## src/rtl/pattern_seq_pkg.sv

```systemverilog
// Shared constants and types for the pattern sequencer controller.
// Holds the FSM encodings, status word layout and default datapath sizes.
package pattern_seq_pkg;

  localparam int unsigned ADDR_W_DEF      = 10;
  localparam int unsigned DATA_W_DEF      = 16;
  localparam int unsigned BLOCK_WORDS_DEF = 256;
  localparam int unsigned REP_W           = 16;
  localparam int unsigned STATUS_W        = 16;
  localparam int unsigned LCNT_W          = 11;

  localparam logic [1:0] S_IDLE     = 2'd0;
  localparam logic [1:0] S_LOAD     = 2'd1;
  localparam logic [1:0] S_PREFETCH = 2'd2;
  localparam logic [1:0] S_RUN      = 2'd3;

  localparam int unsigned STAT_BUSY     = 0;
  localparam int unsigned STAT_LOADED   = 1;
  localparam int unsigned STAT_OVF      = 2;
  localparam int unsigned STAT_COL      = 3;
  localparam int unsigned STAT_EMPTY    = 4;
  localparam int unsigned STAT_CNT_LSB  = 5;

  // Status WireOut payload, MSB first.
  typedef struct packed {
    logic [LCNT_W-1:0] load_count;
    logic              empty_start;
    logic              collision;
    logic              overflow;
    logic              loaded;
    logic              busy;
  } status_t;

endpackage

```

## src/rtl/pattern_seq_ctrl_if.sv

```systemverilog
// Single-port pattern RAM bus between the sequencer controller and the RAM.
interface pattern_seq_ctrl_if
  import pattern_seq_pkg::*;
#(
  parameter int unsigned ADDR_W = ADDR_W_DEF,
  parameter int unsigned DATA_W = DATA_W_DEF
);
  logic              ram_we;
  logic [ADDR_W-1:0] ram_addr;
  logic [DATA_W-1:0] ram_wdata;
  logic [DATA_W-1:0] ram_rdata;

  modport master (output ram_we, output ram_addr, output ram_wdata, input ram_rdata);
  modport slave  (input ram_we, input ram_addr, input ram_wdata, output ram_rdata);
endinterface

```

## src/rtl/pattern_seq_ctrl.sv

```systemverilog
// Pattern sequencer controller: loads PipeIn words into RAM, replays them
// cfg_repeat times under TriggerIn control, and owns the single RAM port.
module pattern_seq_ctrl
  import pattern_seq_pkg::*;
#(
  parameter int unsigned ADDR_W      = ADDR_W_DEF,
  parameter int unsigned DATA_W      = DATA_W_DEF,
  parameter int unsigned BLOCK_WORDS = BLOCK_WORDS_DEF
) (
  input  logic                  clk1,
  input  logic                  rst_n,
  input  logic [ADDR_W-1:0]     cfg_len,
  input  logic [REP_W-1:0]      cfg_repeat,
  input  logic                  trig_start,
  input  logic                  trig_stop,
  input  logic                  trig_load,
  input  logic                  pipe_write,
  input  logic [DATA_W-1:0]     pipe_data,
  output logic                  pipe_ready,
  pattern_seq_ctrl_if.master    ram,
  output logic [DATA_W-1:0]     pat_out,
  output logic                  pat_valid,
  output logic                  done_pulse,
  output logic [STATUS_W-1:0]   status
);
  localparam int unsigned DEPTH = 1 << ADDR_W;
  localparam int unsigned CNT_W = ADDR_W + 1;

  logic [1:0]        state, state_n;
  logic [CNT_W-1:0]  wr_ptr, wr_ptr_n, lc_m1, free_n;
  logic [ADDR_W-1:0] rd_ptr, rd_ptr_n, len_q, len_n;
  logic [REP_W-1:0]  rep_q, rep_n, pass_q, pass_n;
  logic              issue_done_q, issue_done_n;
  logic              last_q, last_n;
  logic              ovf_q, ovf_n, col_q, col_n, empty_q, empty_n;
  logic              we_c;
  logic              pat_valid_n, done_n, pipe_ready_n;
  logic [DATA_W-1:0] pat_out_n;
  status_t           status_n;

  // State register and all registered outputs.
  always_ff @(posedge clk1 or negedge rst_n) begin
    if (!rst_n) begin
      state        <= S_IDLE;
      wr_ptr       <= '0;
      rd_ptr       <= '0;
      len_q        <= '0;
      rep_q        <= '0;
      pass_q       <= '0;
      issue_done_q <= 1'b0;
      last_q       <= 1'b0;
      ovf_q        <= 1'b0;
      col_q        <= 1'b0;
      empty_q      <= 1'b0;
      pat_out      <= '0;
      pat_valid    <= 1'b0;
      done_pulse   <= 1'b0;
      pipe_ready   <= 1'b0;
      status       <= '0;
    end else begin
      state        <= state_n;
      wr_ptr       <= wr_ptr_n;
      rd_ptr       <= rd_ptr_n;
      len_q        <= len_n;
      rep_q        <= rep_n;
      pass_q       <= pass_n;
      issue_done_q <= issue_done_n;
      last_q       <= last_n;
      ovf_q        <= ovf_n;
      col_q        <= col_n;
      empty_q      <= empty_n;
      pat_out      <= pat_out_n;
      pat_valid    <= pat_valid_n;
      done_pulse   <= done_n;
      pipe_ready   <= pipe_ready_n;
      status       <= status_n;
    end
  end

  // Next-state, pointer, flag and output logic.
  always_comb begin
    state_n      = state;
    wr_ptr_n     = wr_ptr;
    rd_ptr_n     = rd_ptr;
    len_n        = len_q;
    rep_n        = rep_q;
    pass_n       = pass_q;
    issue_done_n = issue_done_q;
    last_n       = 1'b0;
    ovf_n        = ovf_q;
    col_n        = col_q;
    empty_n      = empty_q;
    we_c         = 1'b0;
    done_n       = last_q;
    lc_m1        = wr_ptr - CNT_W'(1);

    case (state)
      S_IDLE, S_LOAD: begin
        if (trig_load) begin
          state_n  = S_IDLE;
          wr_ptr_n = '0;
          ovf_n    = 1'b0;
          col_n    = 1'b0;
          empty_n  = 1'b0;
        end else begin
          if (pipe_write) begin
            state_n = S_LOAD;
            if (wr_ptr == CNT_W'(DEPTH)) begin
              ovf_n = 1'b1;
            end else begin
              we_c     = 1'b1;
              wr_ptr_n = wr_ptr + CNT_W'(1);
            end
          end
          // A simultaneous stop cancels the start.
          if (trig_start && !trig_stop) begin
            if (wr_ptr == '0) begin
              empty_n = 1'b1;
            end else begin
              state_n      = S_PREFETCH;
              len_n        = (CNT_W'(cfg_len) < lc_m1) ? cfg_len : ADDR_W'(lc_m1);
              rep_n        = cfg_repeat;
              rd_ptr_n     = '0;
              pass_n       = REP_W'(1);
              issue_done_n = 1'b0;
            end
          end
        end
      end
      default: begin
        if (pipe_write) col_n = 1'b1;
        if (trig_stop) begin
          state_n = S_IDLE;
          done_n  = 1'b1;
        end else if (issue_done_q) begin
          // Final read is in flight; its word reaches pat_out on this edge.
          state_n = S_IDLE;
          last_n  = 1'b1;
        end else begin
          state_n = S_RUN;
          if (rd_ptr == len_q) begin
            rd_ptr_n = '0;
            if (rep_q != '0 && pass_q == rep_q) issue_done_n = 1'b1;
            else                                pass_n       = pass_q + REP_W'(1);
          end else begin
            rd_ptr_n = rd_ptr + ADDR_W'(1);
          end
        end
      end
    endcase

    pat_valid_n  = (state == S_RUN) && !trig_stop;
    pat_out_n    = pat_valid_n ? ram.ram_rdata : pat_out;
    free_n       = CNT_W'(DEPTH) - wr_ptr_n;
    pipe_ready_n = ((state_n == S_IDLE) || (state_n == S_LOAD)) &&
                   (free_n >= CNT_W'(BLOCK_WORDS));

    status_n.busy        = (state_n == S_PREFETCH) || (state_n == S_RUN);
    status_n.loaded      = (wr_ptr_n != '0);
    status_n.overflow    = ovf_n;
    status_n.collision   = col_n;
    status_n.empty_start = empty_n;
    status_n.load_count  = LCNT_W'(wr_ptr_n);
  end

  // Loader owns the RAM port only on the cycle it writes.
  assign ram.ram_we    = we_c;
  assign ram.ram_addr  = we_c ? ADDR_W'(wr_ptr) : rd_ptr;
  assign ram.ram_wdata = we_c ? pipe_data : '0;

endmodule
```

## src/flat_wrapper.sv

```systemverilog
// flat-port wrapper written by rule: the top's interface ports become plain ports
module pattern_seq_ctrl_flat import pattern_seq_pkg::*;
#(
  parameter int unsigned ADDR_W      = ADDR_W_DEF,
  parameter int unsigned DATA_W      = DATA_W_DEF,
  parameter int unsigned BLOCK_WORDS = BLOCK_WORDS_DEF
)
  (clk1, rst_n, cfg_len, cfg_repeat, trig_start, trig_stop, trig_load, pipe_write, pipe_data, pipe_ready, pat_out, pat_valid, done_pulse, status, ram_ram_we, ram_ram_addr, ram_ram_wdata, ram_ram_rdata);
  pattern_seq_ctrl_if #(.ADDR_W(ADDR_W), .DATA_W(DATA_W)) ram_i ();
  input  logic clk1;
  input  logic rst_n;
  input  logic [ADDR_W-1:0] cfg_len;
  input  logic [REP_W-1:0] cfg_repeat;
  input  logic trig_start;
  input  logic trig_stop;
  input  logic trig_load;
  input  logic pipe_write;
  input  logic [DATA_W-1:0] pipe_data;
  output logic pipe_ready;
  output logic [DATA_W-1:0] pat_out;
  output logic pat_valid;
  output logic done_pulse;
  output logic [STATUS_W-1:0] status;
  output wire logic [$bits(ram_i.ram_we)-1:0] ram_ram_we;
  output wire logic [$bits(ram_i.ram_addr)-1:0] ram_ram_addr;
  output wire logic [$bits(ram_i.ram_wdata)-1:0] ram_ram_wdata;
  input wire logic [$bits(ram_i.ram_rdata)-1:0] ram_ram_rdata;
  assign ram_ram_we = ram_i.ram_we;
  assign ram_ram_addr = ram_i.ram_addr;
  assign ram_ram_wdata = ram_i.ram_wdata;
  assign ram_i.ram_rdata = ram_ram_rdata;
  pattern_seq_ctrl #(.ADDR_W(ADDR_W), .DATA_W(DATA_W), .BLOCK_WORDS(BLOCK_WORDS)) u_core (.clk1(clk1), .rst_n(rst_n), .cfg_len(cfg_len), .cfg_repeat(cfg_repeat), .trig_start(trig_start), .trig_stop(trig_stop), .trig_load(trig_load), .pipe_write(pipe_write), .pipe_data(pipe_data), .pipe_ready(pipe_ready), .ram(ram_i), .pat_out(pat_out), .pat_valid(pat_valid), .done_pulse(done_pulse), .status(status));
endmodule
```

## config.mk

```make
export PLATFORM = ihp-sg13g2
export DESIGN_NAME = pattern_seq_ctrl_flat
export DESIGN_NICKNAME = d
export VERILOG_FILES = /design/src/rtl/pattern_seq_pkg.sv /design/src/rtl/pattern_seq_ctrl_if.sv /design/src/rtl/pattern_seq_ctrl.sv /design/src/flat_wrapper.sv
export SDC_FILE = /design/constraint.sdc
export NUM_CORES = 1
export LEC_CHECK = 0
export ABC_AREA = 1
export BUFFER_PORTS_ARGS = -buffer_cell sg13g2_buf_2
export CAP_MARGIN = 5
export CELL_PAD_IN_SITES_DETAIL_PLACEMENT = 0
export CELL_PAD_IN_SITES_GLOBAL_PLACEMENT = 1
export CORE_MARGIN = 20
export CORE_UTILIZATION = 46
export CTS_CLUSTER_SIZE = 7
export DETAILED_ROUTE_END_ITERATION = 8
export PLACE_DENSITY_LB_ADDON = 0.1
export SLEW_MARGIN = 20
export SYNTH_ARGS = -nofsm -noshare
export SYNTH_HDL_FRONTEND = slang
export SYNTH_SLANG_ARGS = --single-unit
```

## constraint.sdc

```tcl
create_clock -name clk1 -period 5.05 [get_ports clk1]
set_clock_uncertainty 0.05 [all_clocks]
set_input_delay 0.505 -clock clk1 [delete_from_list [all_inputs] [get_ports clk1]]
set_output_delay 0.505 -clock clk1 [all_outputs]
set_load 0.01 [all_outputs]
```

# ---- Yosys cells after proc, flatten, opt, wreduce, memory -nomap -nowiden
# Index checks and enable logic that the tools add are counted.
dict set report totals {
  regBits 105
  output_inout_bits 62
  elab_cells 114
}
dict set report classes {
  n_addsub 5
  order_cmp 2
  n_eq_ne 14
  muxes 57
  bitwise_logic 2
  n_reduce_logical 18
}
# operator n
set ops {}
lappend ops {{$mux W16} 9}
lappend ops {{$mux W10} 9}
lappend ops {{$mux W11} 4}
lappend ops {{$mux W1} 28}
lappend ops {{$add A16 B1 Y16 const B} 1}
lappend ops {{$eq A16 B16 Y1} 1}
lappend ops {{$reduce_bool A16 Y1} 1}
lappend ops {{$mux W2} 7}
lappend ops {{$add A11 B1 Y11 const B} 1}
lappend ops {{$eq A11 B11 Y1 const B} 1}
lappend ops {{$ge A11 B9 Y1 const B} 1}
lappend ops {{$logic_not A11 Y1} 1}
lappend ops {{$lt A10 B11 Y1} 1}
lappend ops {{$reduce_bool A11 Y1} 1}
lappend ops {{$sub A11 B1 Y11 const B} 1}
lappend ops {{$sub A11 B11 Y11 const A} 1}
lappend ops {{$add A10 B1 Y10 const B} 1}
lappend ops {{$eq A10 B10 Y1} 1}
lappend ops {{$ne A2 B2 Y1 const B} 4}
lappend ops {{$reduce_and A4 Y1} 2}
lappend ops {{$reduce_and A7 Y1} 1}
lappend ops {{$eq A2 B2 Y1 const B} 3}
lappend ops {{$reduce_and A5 Y1} 1}
lappend ops {{$eq A2 B1 Y1 const B} 2}
lappend ops {{8 further kinds} 15}

# ---- Depth between registers and ports, before layout
# Gate-level depths: netlist of run 1.
dict set report logic_depth {
  word_depth 8
  depth_mapped 19
}

# ---- Worst setup path before layout of run 1
# No wires, ideal clock.
dict set report synth_timing {
  path_type {reg2out}
  from {reg u_core.status[5] (netlist name)}
  to {out ram_ram_addr[3]}
  arrival_time_ns 1.408
  slack_ns 3.087
  stages_incl_launch_ff 13
  path_buffers 3
  cell_sequence {dfrbpq_1 > buf_8 > nor2_2 > nand4_1 > nor2_2 > nand3_1 > nor2_2 > nand2_2 > nand2_2 > buf_8 > buf_1 > nand2_1 > o21ai_1}
}
# item line_no
set synth_lines {}
lappend synth_lines {{to (decl)} flat_wrapper.sv:25} ;# output wire logic [$bits(ram_i.ram_addr)-1:0] ram_ram_addr;

==> run metrics, run 1 <==
status finished with violations; failing checks fanout limit; effective utilization at floorplan 48.0%; Critical Path End Type primary output; Fillers 1,027; die height 182 um; vias in the first global route 4,534; max incr delay on CP 0.26 ns; drt initial violations 196; Final ANT Viol Nets 0; average wire per standard cell 25.8 um; crit path time final 2.75 ns; Sum Neg Setup Slack 0 ns; Antenna diodes 0; Final #Nets 846; number of hold violations in the final report 0; Gate Count Post-Synth 631; first-pass GRT wire length 31,000 um; Pre-Repair DR Iteration Count 4; Die Wd 182 um; DP HPWL 16,800 um; CTS tree done; RSZ-0062 raised after global routing no; cell family with most CP delay simple AND/OR/NAND/NOR gates; Hold EP u_core.done_pulse; reg2reg setup slack 2.83 ns; global-route usage over all layers 8.19%; cells along the critical path nor2_2 -> nand4_1 -> nor2_2 -> nand3_1 -> nor2_2 -> nand2_2 -> nand2_2 -> buf_1 -> buf_1 -> inv_1 -> o21ai_1 -> buf_2; worst-path fanout max 8; CTS H-Tree Depth 4; Setup Fix Bufs, Post-CTS 0; DRC Markers 0; Max Transition Viols Final 0; number of buffers created by CTS 17; Via density 5.75; total grt overflow 0; core area 19,300 um2; clock sinks 90; Critical R2R Capture u_core.len_q[4]; Routed WL 20,200 um; Worst R2R Start u_core.status[5]; pwr dens 208 nW/um2; max cap viols 0; Worst-Skew Late Latency 0.29 ns; synthesis-to-layout area growth 20.3%; Least-Margin Pin Slew 0.352 ns; Hold WS 0.221 ns; pins over their fanout limit 1; most frequent CP cell nor2_2; distinct cell type count after synthesis 31; Reg2Reg Depth 12; tap cells 0; Tcrit/Tclk final 54.4%; #FFs+latches synth 90; initial antenna violation count 0; critical path's slowest cell dfrbpq_1; GPL Wtd Cong 0.549; Worst Hold Class reg2reg; Fmax 364 MHz; Setup-failing EPs final 0; P_leak 0.582 uW; CP required 4.49 ns; Critical Path AT 2.19 ns; Worst Path Buf+Inv 4; io pins 126; post-synth net total 695; post-synthesis cell area 9260 um2; slew margin rel. 86.0%; worst vdd ir 4.54 mV; fraction of layout cells with a size suffix above 1 21.9%; die area 33,100 um2; synthesized area per cell 14.7 um2; register area share after synthesis 47.6%; startpoint types flop; Yosys warning total 1; Setup CP Type reg2out; CTS max path bufs 2; largest net degree at the start of global routing 17; Worst-path clk slew 0.03 ns; cts repair resizes 0; via count 4,521; PortBufs 125; Rows 36; Cells on Worst Hold Path 1; clk root buf buf_8; # hold bufs at CTS 0; Hold Path Origin u_core.last_q
final cells by class:
cell class | count | area, um2 | area share (%)
sequential | 90 | 4410 | 39.6
clock inverter | 6 | 32.7 | 0.293
timing repair buffer | 161 | 1400 | 12.5
inverter | 78 | 435 | 3.91
clock buffer | 17 | 749 | 6.73
multi-input combinational | 434 | 4110 | 36.9
worst max path at each step:
| stage | startpoint | to | cells after the start |
|---|---|---|---|
| after floorplan | u_core.status[5] | ram_ram_addr[3] | 12 |
| after global placement | u_core.status[5] | ram_ram_addr[0] | 12 |
| after global routing | u_core.status[5] | ram_ram_addr[0] | 12 |
| after detailed placement | u_core.status[5] | ram_ram_addr[0] | 12 |
| after CTS | u_core.status[5] | ram_ram_addr[0] | 12 |
| final | u_core.status[5] | ram_ram_addr[0] | 12 |
routing by layer:
layer	vias up	share of wire (%)	GRT usage (%)	wire, um
Metal5	-	0.12	0	25
Metal4	2	1.5	0	310
Metal3	56	44	12.8	8830
Metal2	2043	55	20.9	11100
Metal1	2420	-	-	-
cell usage after synthesis:
library cell	instances	area (um2)
and2_1	2	18.1
nor3_1	23	209
dfrbpq_1	90	4410
nand3_1	36	327
inv_2	3	21.8
nand4_1	8	87.1
buf_1	17	123
a21oi_1	20	181
nor3_2	7	114
nand2_1	117	849
inv_1	74	403
a22oi_1	3	32.5
a21o_1	2	25.4
a221oi_1	2	29.0
nor2_2	10	109
inv_4	1	10.9
nand2_2	7	76.2
nor2b_1	18	163
a21oi_2	1	14.5
xor2_1	7	102
mux2_1	27	490
nor2_1	63	457
nand3b_1	1	12.7
buf_4	4	58.1
xnor2_1	12	174
buf_2	5	45.4
nor4_1	11	120
nand2b_2	1	14.5
buf_8	3	70.8
nand2b_1	9	81.6
o21ai_1	47	426
report_power, final:
part           switching (uW)  internal [uW]
registers                81.9           1180
logic                     185            167
clock network             220            477
logic make-up after synthesis:
logic type                Yosys count  synth area share [%]
AOI/OAI and AO/OA                  75                  7.66
xor gates and xnor gates           19                  2.98
buffers and inverters             107                  7.92
DFF                                90                  47.6
muxes                              27                  5.29
and+or+nand+nor                   313                  28.5
metrics by stage:
stage               power, uW  std cells  cell area [um2]  utilization, %  setup slack (ns)
floorplan                1490        631             9260               -              3.09
finish                   2320        786            11100            57.8              2.30
detailed placement       1630        763            10400            53.7              2.64
global route             2400        786            11100            57.8              2.12
global placement         1620        763            10400            53.7              2.74
CTS                      2330        786            11100            57.8              2.32
worst reg2reg max path: stages (launching register included):
cell      delay (ns)
dfrbpq_1        0.26
nor2_2          0.15
nand4_1         0.20
nor2_2          0.14
nand3_1         0.21
xnor2_1         0.24
inv_1           0.07
a22oi_1         0.22
nand2_1         0.18
buf_1           0.17
nand2_1         0.06
nand3_1         0.12
nand2_1         0.05
flip-flops by register name (all words and copies together) (netlist names):
name                 cells
u_core.pass_q           16
u_core.pat_out          16
u_core.rep_q            16
u_core.status           15
u_core.len_q            10
u_core.rd_ptr           10
u_core.state             2
u_core.done_pulse        1
u_core.issue_done_q      1
u_core.last_q            1
u_core.pat_valid         1
u_core.pipe_ready        1
placed cells by master (no fill, tap or decap), types with 2 or more instances in the layout:
cell and instances:
nor3_2 7, and2_1 2, nand2_1 117, o21ai_1 47
nor2_1 63, xnor2_1 12, mux2_1 27, dfrbpq_1 90
inv_1 80, a221oi_1 2, a21oi_1 20, nand2b_1 9
nand3_1 36, nor3_1 23, inv_2 3, a22oi_1 3
a21o_1 2, buf_1 36, buf_2 125, nor2_2 10
xor2_1 7, buf_16 16, nor4_1 11, nand2_2 7
nand4_1 8, nor2b_1 18
Power figures use the tool's default switching activity.
==> run 2, diff against run 1 <==
--- a/config.mk
+++ b/config.mk
@@ -11,7 +11,7 @@
 export CELL_PAD_IN_SITES_DETAIL_PLACEMENT = 0
 export CELL_PAD_IN_SITES_GLOBAL_PLACEMENT = 1
 export CORE_MARGIN = 20
-export CORE_UTILIZATION = 46
+export CORE_UTILIZATION = 43
 export CTS_CLUSTER_SIZE = 7
 export DETAILED_ROUTE_END_ITERATION = 8
 export PLACE_DENSITY_LB_ADDON = 0.1
==> constraint.sdc (replaced) <==
create_clock -name clk1 -period 2.9 [get_ports clk1]
set_clock_uncertainty 0.05 [all_clocks]
set_input_delay 0.29 -clock clk1 [delete_from_list [all_inputs] [get_ports clk1]]
set_output_delay 0.29 -clock clk1 [all_outputs]
set_load 0.01 [all_outputs]
==> run metrics, run 2 (synthesized netlist as in run 1, its figures left out) <==
number of buffers created by CTS 17 (unchanged); largest net degree at the start of global routing 17 (unchanged); startpoint types flop; tap cells 0 (unchanged); GPL Wtd Cong 0.561 (+2.2%); DR WL Metal3 9210 um (+4.3%); drt initial violations 185 (-5.6%); Antenna diodes 0 (unchanged); CP required 2.56 ns (-1.93 ns); most common cell after layout, fill and taps aside buf_2; Worst-path clk slew 0.03 ns (about the same); Highest Signal Layer Metal4; CTS tree done; average wire per standard cell 26.9 um (+4.6%); worst vdd ir 4.43 mV (-2.4%); Metal4 Routed Length 402 um (+30%); Critical Path End Type primary output; Tcrit/Tclk final 85.4%; Sum Neg Setup Slack 0 ns (unchanged); pwr dens 364 nW/um2 (+75%); crit path time final 2.48 ns; Setup-failing EPs final 0 (unchanged); first-pass GRT wire length 32,200 um (+3.6%); fraction of layout cells with a size suffix above 1 21.8% (-0.083 points); total grt overflow 0 (unchanged); DP HPWL 17,600 um (+4.7%); Rows 38 (+5.6%); Via density 5.85 (+1.7%); core area 21,000 um2 (+9.1%); P_leak 0.670 uW (+15%); worst-path fanout max 8 (unchanged); synthesis-to-layout area growth 20.5%; biggest registers after layout u_core.pass_q x16, u_core.pat_out x16, u_core.rep_q x16; number of hold violations in the final report 0 (unchanged); cts repair resizes 0 (unchanged); io pins 126 (unchanged); Max Transition Viols Final 0 (unchanged); Worst Hold Class in2reg; failing checks fanout limit; CTS max path bufs 2 (unchanged); Final #Nets 849 (+0.35%); area occupied by multi-input gates 4110 um2 (unchanged); Hold Path Origin trig_stop; PortBufs 125 (unchanged); Fmax 404 MHz; RSZ-0062 raised after global routing no; Critical Path AT 2.14 ns (-0.05 ns); Placed Cells 766 (+0.39%); Setup CP Type reg2out; Worst-Skew Late Latency 0.31 ns (+0.02 ns); Fillers 1,258 (+22%); Setup crit start u_core.status[5]; clock sinks 90 (unchanged); pins over their fanout limit 1 (unchanged); Routed WL 21,300 um (+5.0%); die area 34,900 um2 (+5.4%); die height 187 um (+2.7%); effective utilization at floorplan 44.0% (-4.0 points); Pre-Repair DR Iteration Count 4 (unchanged); slew margin rel. 84.9% (-1.0 points); Die Wd 187 um (+2.7%); Worst R2R Start u_core.status[5]; most frequent cells in the layout buf_2, nand2_1, dfrbpq_1; Finished Layout Cells 789 (+0.38%); Final ANT Viol Nets 0 (unchanged); Seq. cell area 4410 um2 (unchanged); Post-Route Utilization 53.1% (-4.7 points); clk root buf buf_8; Setup Fix Bufs, Post-CTS 0 (unchanged); initial antenna violation count 0 (unchanged); status finished with violations; via count 4,616 (+2.1%); CTS H-Tree Depth 4 (unchanged); global-route usage over all layers 8.31% (+0.12 points); DRC Markers 0 (unchanged); # hold bufs at CTS 0 (unchanged); Least-Margin Pin Slew 0.378 ns (+0.0259 ns); vias in the first global route 4,721 (+4.1%); Routed Metal2 length 11,600 um (+5.1%); max cap viols 0 (unchanged)
[run 2: cell types whose count changed in the layout (fill, tap and decap cells not counted)]
cell	before	now
buf_1	36	39
[run 2: cell type report]
class | instances | area share (%)
sequential | 90 | 39.5
multi-input combinational | 434 | 36.9
timing repair buffer | 164 | 12.7
clock buffer | 17 | 6.72
inverter | 78 | 3.90
clock inverter | 6 | 0.293
[run 2: where the power goes]
part	total, uW	internal [uW]	switching [uW]
registers	2220	2060	153
logic	622	290	331
clock network	1220	832	386
[run 2: path summary, 6_finish.rpt]
check | end | slack (ns) | depth (start not counted)
min in group asynchronous | u_core.status[2] | 0.22 | 1
worst min-delay path | u_core.last_q | 0.11 | 2
worst max-delay path | ram_ram_addr[6] | 0.42 | 12
max in group asynchronous | u_core.pat_out[1] | 1.83 | 4
worst min register to register | u_core.done_pulse | 0.22 | 1
worst max register to register | u_core.pass_q[8] | 0.83 | 13
[run 2: stage by stage]
step / setup WS (ns) / hold slack [ns] / area, um2 / total power [uW]
CTS: 0.402 / 0.0889 / 11200 / 4090
global placement: 0.821 / 0.211 / 10400 / 2840
floorplan: 1.15 / 0.205 / 9260 / 2590
finish: 0.425 / 0.110 / 11200 / 4060
global route: 0.146 / 0.0757 / 11200 / 4220
detailed placement: 0.739 / 0.213 / 10400 / 2850
[run 2: routing by layer]
metal / GRT usage, % / up-vias
Metal1: - / 2432
Metal2: 21.0 / 2112
Metal4: 0.104 / 0
Metal3: 13.0 / 72
Metal5: 0 / -
[run 2: worst max-delay path, cell delays in order, from the launching register on]
cell and delay (ns):
dfrbpq_1 0.26, nor2_2 0.15, nand4_1 0.20, nor2_2 0.15, nand3_1 0.21, nor2_2 0.12
nand2_2 0.08, nand2_2 0.08, buf_1 0.14, buf_1 0.19, nand2_1 0.10, o21ai_1 0.05
buf_2 0.11
